[src/rtl/coin_acceptor_if.sv]
// Coin acceptor bus: raw sensor and dispense strobe in, coin code and status out.
// Tally counters appear only when COIN_TALLY_EN is defined.
interface coin_acceptor_if;
  logic       sense;
  logic       newspaper;
  logic [1:0] coin;
  logic       reject;
  logic       jam;
`ifdef COIN_TALLY_EN
  logic [15:0] tally5;
  logic [15:0] tally10;

  modport master (output sense, output newspaper,
                  input coin, input reject, input jam,
                  input tally5, input tally10);
  modport slave  (input sense, input newspaper,
                  output coin, output reject, output jam,
                  output tally5, output tally10);
`else
  modport master (output sense, output newspaper,
                  input coin, input reject, input jam);
  modport slave  (input sense, input newspaper,
                  output coin, output reject, output jam);
`endif
endinterface

[src/rtl/coin_acceptor.sv]
// Coin acceptor: synchronise + debounce sensor, measure pulse width, classify coin, hold the
// code while a dispense is in progress. Optional COIN_TALLY_EN adds 16-bit per-coin tallies.
module coin_acceptor #(
  parameter int DEB_CYCLES = 4,
  parameter int MIN5       = 8,
  parameter int MAX5       = 15,
  parameter int MIN10      = 20,
  parameter int MAX10      = 40,
  parameter int CNT_W      = 8
) (
  input logic          clock,
  input logic          reset,
  coin_acceptor_if.slave bus
);

  localparam int DEB_W = $clog2(DEB_CYCLES + 1);
  localparam logic [DEB_W-1:0] DEB_LAST = DEB_W'(DEB_CYCLES - 1);
  localparam logic [CNT_W-1:0] W_MIN5   = CNT_W'(MIN5);
  localparam logic [CNT_W-1:0] W_MAX5   = CNT_W'(MAX5);
  localparam logic [CNT_W-1:0] W_MIN10  = CNT_W'(MIN10);
  localparam logic [CNT_W-1:0] W_MAX10  = CNT_W'(MAX10);
  localparam logic [CNT_W-1:0] W_SAT    = CNT_W'(MAX10 + 1);

  typedef enum logic [1:0] {IDLE, MEAS, EMIT, JAM} state_t;

  logic             sync1, sync2, fs;
  logic [DEB_W-1:0] deb_cnt;

  state_t           state_q, state_d;
  logic [CNT_W-1:0] width_q, width_d;
  logic [1:0]       code_q, code_d;
  logic             reject_q, reject_d;
  logic [1:0]       coin_d;

  // fs flips only after the synced input has disagreed with it for DEB_CYCLES straight cycles
  always_ff @(posedge clock) begin
    if (reset) begin
      sync1   <= 1'b0;
      sync2   <= 1'b0;
      fs      <= 1'b0;
      deb_cnt <= '0;
    end else begin
      sync1 <= bus.sense;
      sync2 <= sync1;
      if (sync2 != fs) begin
        if (deb_cnt == DEB_LAST) begin
          fs      <= sync2;
          deb_cnt <= '0;
        end else begin
          deb_cnt <= deb_cnt + 1'b1;
        end
      end else begin
        deb_cnt <= '0;
      end
    end
  end

  always_ff @(posedge clock) begin
    if (reset) begin
      state_q  <= IDLE;
      width_q  <= '0;
      code_q   <= 2'b00;
      reject_q <= 1'b0;
    end else begin
      state_q  <= state_d;
      width_q  <= width_d;
      code_q   <= code_d;
      reject_q <= reject_d;
    end
  end

  always_comb begin
    state_d  = state_q;
    width_d  = width_q;
    code_d   = code_q;
    reject_d = 1'b0;
    coin_d   = 2'b00;
    case (state_q)
      IDLE: begin
        if (fs) begin
          state_d = MEAS;
          width_d = CNT_W'(1);
        end
      end
      MEAS: begin
        if (fs) begin
          width_d = width_q + 1'b1;
          if (width_q == W_SAT - 1'b1) state_d = JAM;
        end else begin
          width_d = '0;
          if (width_q >= W_MIN5 && width_q <= W_MAX5) begin
            code_d  = 2'b01;
            state_d = EMIT;
          end else if (width_q >= W_MIN10 && width_q <= W_MAX10) begin
            code_d  = 2'b10;
            state_d = EMIT;
          end else begin
            reject_d = 1'b1;
            state_d  = IDLE;
          end
        end
      end
      EMIT: begin
        // a dispense in progress holds the code back rather than dropping it
        coin_d = bus.newspaper ? 2'b00 : code_q;
        if (!bus.newspaper) state_d = IDLE;
      end
      JAM: begin
        if (!fs) begin
          state_d = IDLE;
          width_d = '0;
        end
      end
      default: state_d = IDLE;
    endcase
  end

  assign bus.coin   = coin_d;
  assign bus.reject = reject_q;
  assign bus.jam    = (state_q == JAM);

`ifdef COIN_TALLY_EN
  logic [15:0] tally5_q, tally10_q;

  always_ff @(posedge clock) begin
    if (reset) begin
      tally5_q  <= '0;
      tally10_q <= '0;
    end else begin
      if (coin_d == 2'b01) tally5_q  <= tally5_q + 1'b1;
      if (coin_d == 2'b10) tally10_q <= tally10_q + 1'b1;
    end
  end

  assign bus.tally5  = tally5_q;
  assign bus.tally10 = tally10_q;
`endif

endmodule

[src/flat_wrapper.sv]
// flat-port wrapper written by rule: the top's interface ports become plain ports
module coin_acceptor_flat 
#(
  parameter int DEB_CYCLES = 4,
  parameter int MIN5       = 8,
  parameter int MAX5       = 15,
  parameter int MIN10      = 20,
  parameter int MAX10      = 40,
  parameter int CNT_W      = 8
)
  (clock, reset, bus_sense, bus_newspaper, bus_coin, bus_reject, bus_jam);
  coin_acceptor_if bus_i ();
  input logic clock;
  input logic reset;
  input wire logic [$bits(bus_i.sense)-1:0] bus_sense;
  input wire logic [$bits(bus_i.newspaper)-1:0] bus_newspaper;
  output wire logic [$bits(bus_i.coin)-1:0] bus_coin;
  output wire logic [$bits(bus_i.reject)-1:0] bus_reject;
  output wire logic [$bits(bus_i.jam)-1:0] bus_jam;
  assign bus_i.sense = bus_sense;
  assign bus_i.newspaper = bus_newspaper;
  assign bus_coin = bus_i.coin;
  assign bus_reject = bus_i.reject;
  assign bus_jam = bus_i.jam;
  coin_acceptor #(.DEB_CYCLES(DEB_CYCLES), .MIN5(MIN5), .MAX5(MAX5), .MIN10(MIN10), .MAX10(MAX10), .CNT_W(CNT_W)) u_core (.clock(clock), .reset(reset), .bus(bus_i));
endmodule
[config.mk]
export PLATFORM = ihp-sg13g2
export DESIGN_NAME = coin_acceptor_flat
export DESIGN_NICKNAME = d
export VERILOG_FILES = /design/src/rtl/coin_acceptor_if.sv /design/src/rtl/coin_acceptor.sv /design/src/flat_wrapper.sv
export SDC_FILE = /design/constraint.sdc
export NUM_CORES = 1
export LEC_CHECK = 0
export BUFFER_PORTS_ARGS = -buffer_cell sg13g2_buf_1
export CAP_MARGIN = 10
export CORE_UTILIZATION = 50
export DETAILED_ROUTE_END_ITERATION = 7
export GPL_TIMING_DRIVEN = 0
export PLACE_DENSITY = 0.77
export SYNTH_ARGS = -nofsm -noshare
export SYNTH_HDL_FRONTEND = slang
export SYNTH_SLANG_ARGS = --single-unit
[constraint.sdc]
create_clock -name clock -period 1.1 [get_ports clock]
set_input_delay 0.11 -clock clock [delete_from_list [all_inputs] [get_ports clock]]
set_output_delay 0.11 -clock clock [all_outputs]
set_load 0.05 [all_outputs]
==> results of run 1 <==
## through the flow
step	setup WS, ps	cells
finish	39.8	171
global route	-43.2	171
CTS	7.51	166
detailed placement	-63.4	157
global placement	90.4	151
floorplan	147	145
## where the power goes
group | switching (W) | total, W | internal (W)
Sequential | 0.00000125 | 0.000935 | 0.000934
Clock | 0.000139 | 0.000232 | 0.0000929
Combinational | 0.0000190 | 0.0000253 | 0.00000626
Total | 0.000159 | 0.00119 | 0.00103
## worst max-delay path, cell delays in order (launching register included)
cell	delay, ps
dfrbpq_1	190
buf_4	90
buf_2	110
nor2b_2	130
a22oi_1	100
a21o_1	140
a221oi_1	150
## how the worst max path moves through the flow
stage               depth (start not counted)  slack (ps)                 to              start
finish                                      6          40  u_core.state_q[1]  u_core.width_q[4]
global route                                6         -40  u_core.state_q[1]  u_core.width_q[4]
CTS                                         7           8  u_core.width_q[6]  u_core.width_q[0]
detailed placement                          7         -60  u_core.width_q[6]  u_core.width_q[0]
global placement                            4          90  u_core.state_q[1]  u_core.width_q[3]
floorplan                                   6         150  u_core.width_q[7]  u_core.width_q[2]
## placed cells by master (no fill, tap or decap), types with 4 or more instances in the layout
cell type  count
a21oi_1        8
a221oi_1       4
and2_1         4
buf_1         16
buf_2          7
buf_4          7
buf_8          4
dfrbpq_1      15
dfrbpq_2       4
inv_1          9
nand2_1        8
nor2_1        11
nor2b_1        4
nor3_1         7
o21ai_1        8
tiehi         19
## metal layers
metal / share of wire / global-route usage
Metal5: 0 / 0
Metal4: 0.052 / 0.00311
Metal3: 0.39 / 0.0755
Metal2: 0.56 / 0.145
## synth_stat cells (3+ instances only)
| master | count |
|---|---|
| a21o_1 | 3 |
| a21oi_1 | 8 |
| a221oi_1 | 4 |
| and2_1 | 4 |
| buf_4 | 3 |
| buf_8 | 3 |
| dfrbpq_1 | 19 |
| inv_1 | 9 |
| nand2_1 | 8 |
| nand2b_1 | 3 |
| nand3_1 | 3 |
| nand3b_1 | 3 |
| nand4_1 | 3 |
| nor2_1 | 12 |
| nor2b_1 | 5 |
| nor3_1 | 8 |
| o21ai_1 | 8 |
| xnor2_1 | 3 |
## state kept, by name, summed over array words and instances, names as in the netlist
| signal | cells |
|---|---|
| u_core.width_q | 8 |
| u_core.deb_cnt | 3 |
| u_core.code_q | 2 |
| u_core.state_q | 2 |
| u_core.bus.reject | 1 |
| u_core.fs | 1 |
| u_core.sync1 | 1 |
| u_core.sync2 | 1 |
## kinds of logic after synthesis
logic type | after synthesis
compound gates | 26
xor+xnor | 3
buf+inv | 18
flops | 19
mux | 1
other cells | 1
simple gates | 59
## layout make-up
| class | instances | area, µm² | share of cell area |
|---|---|---|---|
| multi-input cells | 89 | 909 | 0.376 |
| inverters | 9 | 50.8 | 0.0210 |
| plain buffers | 8 | 129 | 0.0533 |
| clock inverters | 1 | 5.44 | 0.00225 |
| flip-flops and latches | 19 | 938 | 0.388 |
| clock buffers | 5 | 45.4 | 0.0188 |
| tie cells | 19 | 138 | 0.0571 |
| repair buffers | 21 | 201 | 0.0833 |
## timing repair
| action | CTS | global route |
|---|---|---|
| setup endpoints to repair | 10 | 11 |
| setup buffers | 3 | 6 |
| pin swaps | 2 | 3 |
| resized for setup | 8 | 14 |
==> impl_metrics.ini, run 1 <==
[status]
outcome = finished, final reports clean

[timing]
finalCriticalPeriod_ps = 1060
drv_fanout = 0
hold_viol_final = 0
setup_viol = 0
hold_slack_ps = 59.2
tightest_slew_ps = 218
setup-tns-final_ps = 0
finalCritPeriodShare = 0.964
fin_skew_ps = 7.80
max_freq_ghz = 0.943
relSlewSlack = 0.913
drv_slew = 0

[hold_path]
worstHoldPathType = in2reg
min_to = u_core.sync1
hold_depth = 2
min_from = bus_sense

[detailed_routing]
drtIter0Drc = 108
vias = 986
wirelength_um = 3290
route.detailed.vias_per_inst = 5.77
wirelength_metal2_um = 1850
drc = 0
drt_pass1_iterations = 4
dr_wl_metal4_um = 170
wl_per_cell_um = 19.2
ant_nets = 0
metal3_length_um = 1270

[setup_path]
path_max_fanout = 8
cp-start-kind = flip-flop
critPathRequiredTime_ps = 1140
endpoint_kind = flip-flop
crit_type = reg2reg
cp.arrival_ps = 1100
r2r-start = u_core.width_q[4]
reg2reg_to = u_core.state_q[1]
r2r_setup_slack_ps = 40
ff2ff_path_depth = 6

[finish]
syn_to_final_growth_pct = 20.3
num-fill-cells = 210
post-route-cell-area_um2 = 2420
diodes = 0
fin_nets = 176
utilization = 0.635
drive_above_1_share = 0.175

[cts]
cts_buffer_depth = 2
clk_pin_slew_ps = 60
clock_latency_ps = 190
cts_tree = built
cts_sinks = 19
cts_hold_buffers = 0
clockRootBuffer = buf_2
htreeDepth = 2
numCtsBuffers = 5

[floorplan]
die_w_um = 98.4
core-area_um2 = 3800
fp.dieH_um = 98.4
start_util = 0.528
rows = 16
io_pins = 8
taps = 0
die_area_um2 = 9680

[placed_design]
gp_congestion = 0.452
dpl-instance-area_um2 = 2230
port_buffers = 6
dpl.hpwl_um = 2390

[pwr]
powerDensity_nw_per_um2 = 493
finalPower_w = 0.00119
p_leak_nw = 95.8
vdd_ir_drop_max_uv = 5080

[logic_synthesis]
ys_top_cells_by_area = dfrbpq_1 46%, nor2_1 4.3%, a21oi_1 3.6%
synth_seq_cells = 19
synth.area.mux_share = 0.00903
yosysTopAreaCellShare = 0.463
ys_warn_count = 1
ys_seq_area_frac = 0.463
synth_cells = 127
synth.distinct_cells = 29
synthFlopType = dfrbpq_1
synth_comb_area_leader = simple AND/OR/NAND/NOR gates
synth-simple-area-share = 0.271
synth_xor_area_frac = 0.0217
synth_compound_area_frac = 0.138
syn_area_um2 = 2010
syn_area_per_cell_um2 = 15.8
synth_top_area_cell = dfrbpq_1

[global_routing]
grt_max_degree = 9
globalRouteOverflowTotal = 0
grt_usage = 0.0534
grt_pass1_wl_um = 5490
grt_pass1_vias = 936
grt_antenna_before_repair = 0

[job]
cap_violations = 0
No activity file was read; power rests on OpenSTA's default activity.
==> inputs of run 2 (changes only) <==
--- a/config.mk
+++ b/config.mk
@@ -6,11 +6,12 @@
 export NUM_CORES = 1
 export LEC_CHECK = 0
 export BUFFER_PORTS_ARGS = -buffer_cell sg13g2_buf_1
-export CAP_MARGIN = 10
+export CAP_MARGIN = 5
 export CORE_UTILIZATION = 50
 export DETAILED_ROUTE_END_ITERATION = 7
 export GPL_TIMING_DRIVEN = 0
 export PLACE_DENSITY = 0.77
+export SETUP_SLACK_MARGIN = 0.3
 export SYNTH_ARGS = -nofsm -noshare
 export SYNTH_HDL_FRONTEND = slang
 export SYNTH_SLANG_ARGS = --single-unit
==> run 2 against run 1 <==
- critical path depth is 1 higher
- combinational power is 6% higher
- sequential cell count stayed put
- largest power group unchanged
- clock power is 8% higher
- sequential share of layout area is 5.7 points lower
- largest cell class is now multi-input gates
- highest routed layer unchanged
- via count is 9.0% higher
- critical endpoint is now u_core.width_q[6]
- design area is 18% higher
- register-to-register slack better by 20 ps
- setup slack better by 24 ps
- clock skew is 5.6 ps higher
- fmax is 2.3% higher
- global-route usage is 0.26 points higher
==> impl_metrics.ini, run 2 (synthesized netlist as in run 1, its figures left out) <==
[status]
outcome = finished, final reports clean

[setup_path]
critPathRequiredTime_ps = 1150
ff2ff_path_depth = 7
crit_type = reg2reg
reg2reg_to = u_core.width_q[6]
cp-start-kind = flip-flop
crit_path_end = u_core.width_q[6]
endpoint_kind = flip-flop
path_max_fanout = 4
r2r-start = u_core.width_q[0]
r2r_setup_slack_ps = 60
startpoint = u_core.width_q[0]
cp.arrival_ps = 1090

[floorplan]
die_area_um2 = 9680
rows = 16
start_util = 0.528
die_w_um = 98.4
fp.dieH_um = 98.4
io_pins = 8
core-area_um2 = 3800
taps = 0

[finish]
final_cell_mix = 20 x buf_1, 19 x tiehi, 13 x dfrbpq_1
diodes = 0
stdcell_count = 183
post-route-cell-area_um2 = 2840
num-fill-cells = 146
top_regs = u_core.width_q: 8 flops, u_core.deb_cnt: 3 flops
fin_nets = 188
regMostFlops = u_core.width_q
drive_above_1_share = 0.279
layout_commonest_cell = buf_1
utilization = 0.748
largest_register_ffs = 8
syn_to_final_growth_pct = 41.6

[cts]
cts_tree = built
cts_buffer_depth = 2
cts_sinks = 19
cts_hold_buffers = 0
clock_latency_ps = 200
clockRootBuffer = buf_2
htreeDepth = 2
clk_pin_slew_ps = 70
numCtsBuffers = 5

[placed_design]
port_buffers = 6
dp_slack_ps = -80.5
dpl-instance-area_um2 = 2270
dp_cells = 157
gp_congestion = 0.448
dpl.hpwl_um = 2350

[pwr]
vdd_ir_drop_max_uv = 5100
powerDensity_nw_per_um2 = 426
p_leak_nw = 89.4

[detailed_routing]
wirelength_metal2_um = 2200
wl_per_cell_um = 21.7
metal3_length_um = 1640
drc = 0
drtIter0Drc = 70
ant_nets = 0
dr_wl_metal4_um = 133
route.detailed.vias_per_inst = 5.87
drt_pass1_iterations = 5
vias = 1075
wirelength_um = 3970

[global_routing]
grt_max_degree = 9
grt_pass1_wl_um = 5930
globalRouteOverflowTotal = 0
grt_pass1_vias = 1037
grt_antenna_before_repair = 0
grt_usage = 0.0560

[timing]
relSlewSlack = 0.913
hold_slack_ps = 58.2
setup_slack_ps = 63.9
drv_fanout = 0
drv_slew = 0
hold_viol_final = 0
rsz0062_at_grt = true
max_freq_ghz = 0.965
finalCriticalPeriod_ps = 1040
fin_skew_ps = 13.4
setup_viol = 0
tightest_slew_ps = 218
finalCritPeriodShare = 0.942

[job]
cap_violations = 0

[hold_path]
worstHoldPathType = in2reg
[run 2: cell types whose count changed in the layout (fill, tap and decap cells not counted), sizes merged]
cell | before | now
buf | 34 | 46
[run 2: area by class of cell]
| cell class | count | area (µm²) | area share |
|---|---|---|---|
| clock buffers | 5 | 45.4 | 0.0159 |
| plain buffers | 9 | 180 | 0.0631 |
| flip-flops and latches | 19 | 942 | 0.331 |
| repair buffers | 32 | 512 | 0.180 |
| tie cells | 19 | 138 | 0.0485 |
| multi-input cells | 89 | 973 | 0.342 |
| clock inverters | 1 | 5.44 | 0.00191 |
| inverters | 9 | 50.8 | 0.0179 |
[run 2: worst min-delay path by stage]
stage / from / end / slack [ps] / depth (start not counted)
2_1_floorplan: bus_sense / u_core.sync1 / 200 / 1
3_3_place_gp: u_core.sync1 / u_core.sync2 / 250 / 1
3_5_place_dp: u_core.sync1 / u_core.sync2 / 260 / 1
4_1_cts: bus_sense / u_core.sync1 / 50 / 2
5_1_grt: bus_sense / u_core.sync1 / 30 / 2
6_report: bus_sense / u_core.sync1 / 60 / 2
[run 2: what timing repair did]
item                       in CTS  in global routing
gates resized for setup        35                 19
setup buffers                  16                  4
setup endpoints to repair      18                 18
pin swaps                      19                 19
hold endpoints to repair        0                  0
[run 2: stage by stage]
step	power [W]	TNS, ps
floorplan	0.000965	0
global placement	0.000970	0
detailed placement	0.000973	-339
CTS	0.00121	0
global route	0.00125	0
finish	0.00121	0
[run 2: worst max-delay path, stage by stage (launching register included)]
cell and delay, ps:
dfrbpq_2 210, buf_8 70, buf_16 60, and4_1 150
buf_8 80, nand3_1 80, nand2b_1 100, a221oi_1 130
[run 2: where the power goes]
| part | switching, W | internal (W) |
|---|---|---|
| Sequential | 0.00000130 | 0.000932 |
| Combinational | 0.0000206 | 0.00000632 |
| Clock | 0.000158 | 0.0000934 |
| Total | 0.000180 | 0.00103 |
[run 2: per-layer routing]
metal / track usage / part of all wire / up-vias
Metal5: 0 / 0 / -
Metal4: 0 / 0.033 / 0
Metal3: 0.0851 / 0.41 / 28
Metal2: 0.147 / 0.55 / 502
Metal1: - / - / 545
==> inputs of run 3 (changes only) <==
--- a/config.mk
+++ b/config.mk
@@ -10,7 +10,7 @@
 export CORE_UTILIZATION = 50
 export DETAILED_ROUTE_END_ITERATION = 7
 export GPL_TIMING_DRIVEN = 0
-export PLACE_DENSITY = 0.77
+export PLACE_DENSITY = 0.79
 export SETUP_SLACK_MARGIN = 0.3
 export SYNTH_ARGS = -nofsm -noshare
 export SYNTH_HDL_FRONTEND = slang
==> constraint.sdc (replaced) <==
create_clock -name clock -period 0.9 [get_ports clock]
set_input_delay 0.09 -clock clock [delete_from_list [all_inputs] [get_ports clock]]
set_output_delay 0.09 -clock clock [all_outputs]
set_load 0.05 [all_outputs]
==> run 3 against run 2 <==
- the flow now finishes with violations (negative setup slack)
- die area unchanged
- non-clock buffer count up 10
- combinational power up 28%
- design area up 4.3%
- routed wire length up 27%
- sequential power up 22%
- setup slack worse by 280 ps
- register-to-register slack worse by 280 ps
- sequential cell count unchanged
- clock skew down 4.1 ps
- power up 26%
- core utilization up 3.2 points
- critical path type unchanged
- critical endpoint is now u_core.state_q[1]
- largest power group unchanged
==> impl_metrics.ini, run 3 (synthesized netlist as in run 1, its figures left out) <==
[setup_path]
cp.arrival_ps = 1170
crit_buf_inv = 2
r2r-start = u_core.width_q[4]
max_stage_delay_ps = 190
ff2ff_path_depth = 6
r2r_setup_slack_ps = -210
crit_chain = buf_4, buf_4, nor2b_1, a22oi_1, a21o_1, a221oi_1
path_max_fanout = 8
endpoint_kind = flip-flop
slowest_stage = dfrbpq_1
critPathTopFamily = compound AO/OA/AOI/OAI gates
critPathRequiredTime_ps = 960
crit_top_cell = buf_4
cp-start-kind = flip-flop
reg2reg_to = u_core.state_q[1]
crit_type = reg2reg

[timing]
setup_viol = 13
rsz0062_at_grt = true
fin_skew_ps = 9.31
setup_slack_ps = -215
relSlewSlack = 0.907
finalCritPeriodShare = 1.24
tightest_slew_ps = 233
finalCriticalPeriod_ps = 1110
drv_fanout = 0
hold_viol_final = 0
drv_slew = 0
max_freq_ghz = 0.897

[hold_path]
hold_depth = 2
min_to = u_core.sync1
worstHoldPathType = in2reg
min_from = bus_sense

[cts]
cts_buffer_depth = 2
cts_hold_buffers = 0
cts_sinks = 19
clockRootBuffer = buf_2
cts_tree = built
numCtsBuffers = 5
clk_pin_slew_ps = 70
htreeDepth = 2
clock_latency_ps = 200

[detailed_routing]
route.detailed.vias_per_inst = 6.32
vias = 1233
ant_nets = 0
drc = 0
wl_per_cell_um = 25.9
drt_pass1_iterations = 4
drtIter0Drc = 78
wirelength_um = 5040

[global_routing]
grt_pass1_wl_um = 6840
grt_pass1_vias = 1067
globalRouteOverflowTotal = 0
grt_usage = 0.0665
grt_max_degree = 9
grt_antenna_before_repair = 0

[placed_design]
port_buffers = 6
dpl-instance-area_um2 = 2300
dpl.hpwl_um = 2340
gp_congestion = 0.451

[floorplan]
rows = 16
die_area_um2 = 9680
io_pins = 8
die_w_um = 98.4
taps = 0
core-area_um2 = 3800
start_util = 0.528
fp.dieH_um = 98.4

[job]
cap_violations = 0

[finish]
layout_commonest_cell = buf_1
fin_nets = 198
diodes = 0
final_cell_mix = 26 x buf_1, 19 x tiehi, 15 x dfrbpq_1
post-route-cell-area_um2 = 2970
largest_register_ffs = 8
regMostFlops = u_core.width_q
num-fill-cells = 129
drive_above_1_share = 0.287
syn_to_final_growth_pct = 47.8
utilization = 0.781
top_regs = u_core.width_q: 8 flops, u_core.deb_cnt: 3 flops

[pwr]
p_int_w = 0.00128
switching_power_w = 0.000242
power_frac_comb = 0.022
p_clk_frac = 0.232
pwr-share-seq = 0.745
p_leak_nw = 84.8
vdd_ir_drop_max_uv = 3010
finalPower_w = 0.00153
switching_share = 0.159
powerDensity_nw_per_um2 = 514

[status]
violations = negative setup slack
outcome = finished with violations
-- run 3: power by group through the flow --
stage / Clock (W) / Sequential [W] / Combinational, W
after floorplan: 0 / 0.00116 / 0.0000197
after global placement: 0 / 0.00116 / 0.0000256
after detailed placement: 0 / 0.00116 / 0.0000279
after CTS: 0.000343 / 0.00114 / 0.0000300
after global routing: 0.000399 / 0.00114 / 0.0000380
final: 0.000354 / 0.00114 / 0.0000343
-- run 3: layout make-up --
| cell class | instances | area (µm²) | area share |
|---|---|---|---|
| Multi-Input combinational cell | 89 | 962 | 0.324 |
| Sequential cell | 19 | 938 | 0.316 |
| Timing Repair Buffer | 42 | 628 | 0.211 |
| Buffer | 9 | 171 | 0.0575 |
| Tie cell | 19 | 138 | 0.0465 |
| Inverter | 9 | 67.1 | 0.0226 |
| Clock buffer | 7 | 59.9 | 0.0202 |
| Clock inverter | 1 | 5.44 | 0.00183 |
-- run 3: repair_timing --
action | 4_1_cts | 5_1_grt
setup endpoints to repair | 23 | 22
setup buffers | 20 | 10
endpoints found under the hold margin | 0 | 0
pin swaps | 17 | 11
gates resized for setup | 41 | 17
-- run 3: through the flow --
step	hold WS (ps)	worst slack, ps	instances	TNS, ps
finish	36.9	-215	195	-1880
global route	14.5	-286	195	-2640
CTS	33.8	-155	185	-1020
global placement	241	-88.6	151	-240
floorplan	180	-27.2	145	-46.2
detailed placement	242	-290	157	-2380
-- run 3: metal layers --
metal / up-vias / routed length, µm / GRT usage
Metal1: 570 / - / -
Metal2: 586 / 2720 / 0.196
Metal3: 77 / 1830 / 0.0832
Metal4: 0 / 490 / 0.00311
Metal5: - / 0 / 0
-- run 3: worst max path at each step --
stage	startpoint	end	cells past startpoint
CTS	u_core.width_q[0]	u_core.width_q[6]	7
global placement	u_core.width_q[0]	u_core.width_q[6]	6
detailed placement	u_core.width_q[0]	u_core.width_q[6]	7
floorplan	u_core.width_q[0]	u_core.width_q[7]	6
global route	u_core.width_q[4]	u_core.state_q[1]	6
finish	u_core.width_q[4]	u_core.state_q[1]	6
-- run 3: worst register-to-register path, delay by kind of cell, from the launching register on --
family                 cells  stage delay, ps
AO/OA/AOI/OAI              3             440
buffers and inverters      2             200
flip-flops                 1             190
AND/OR/NAND/NOR            1             160
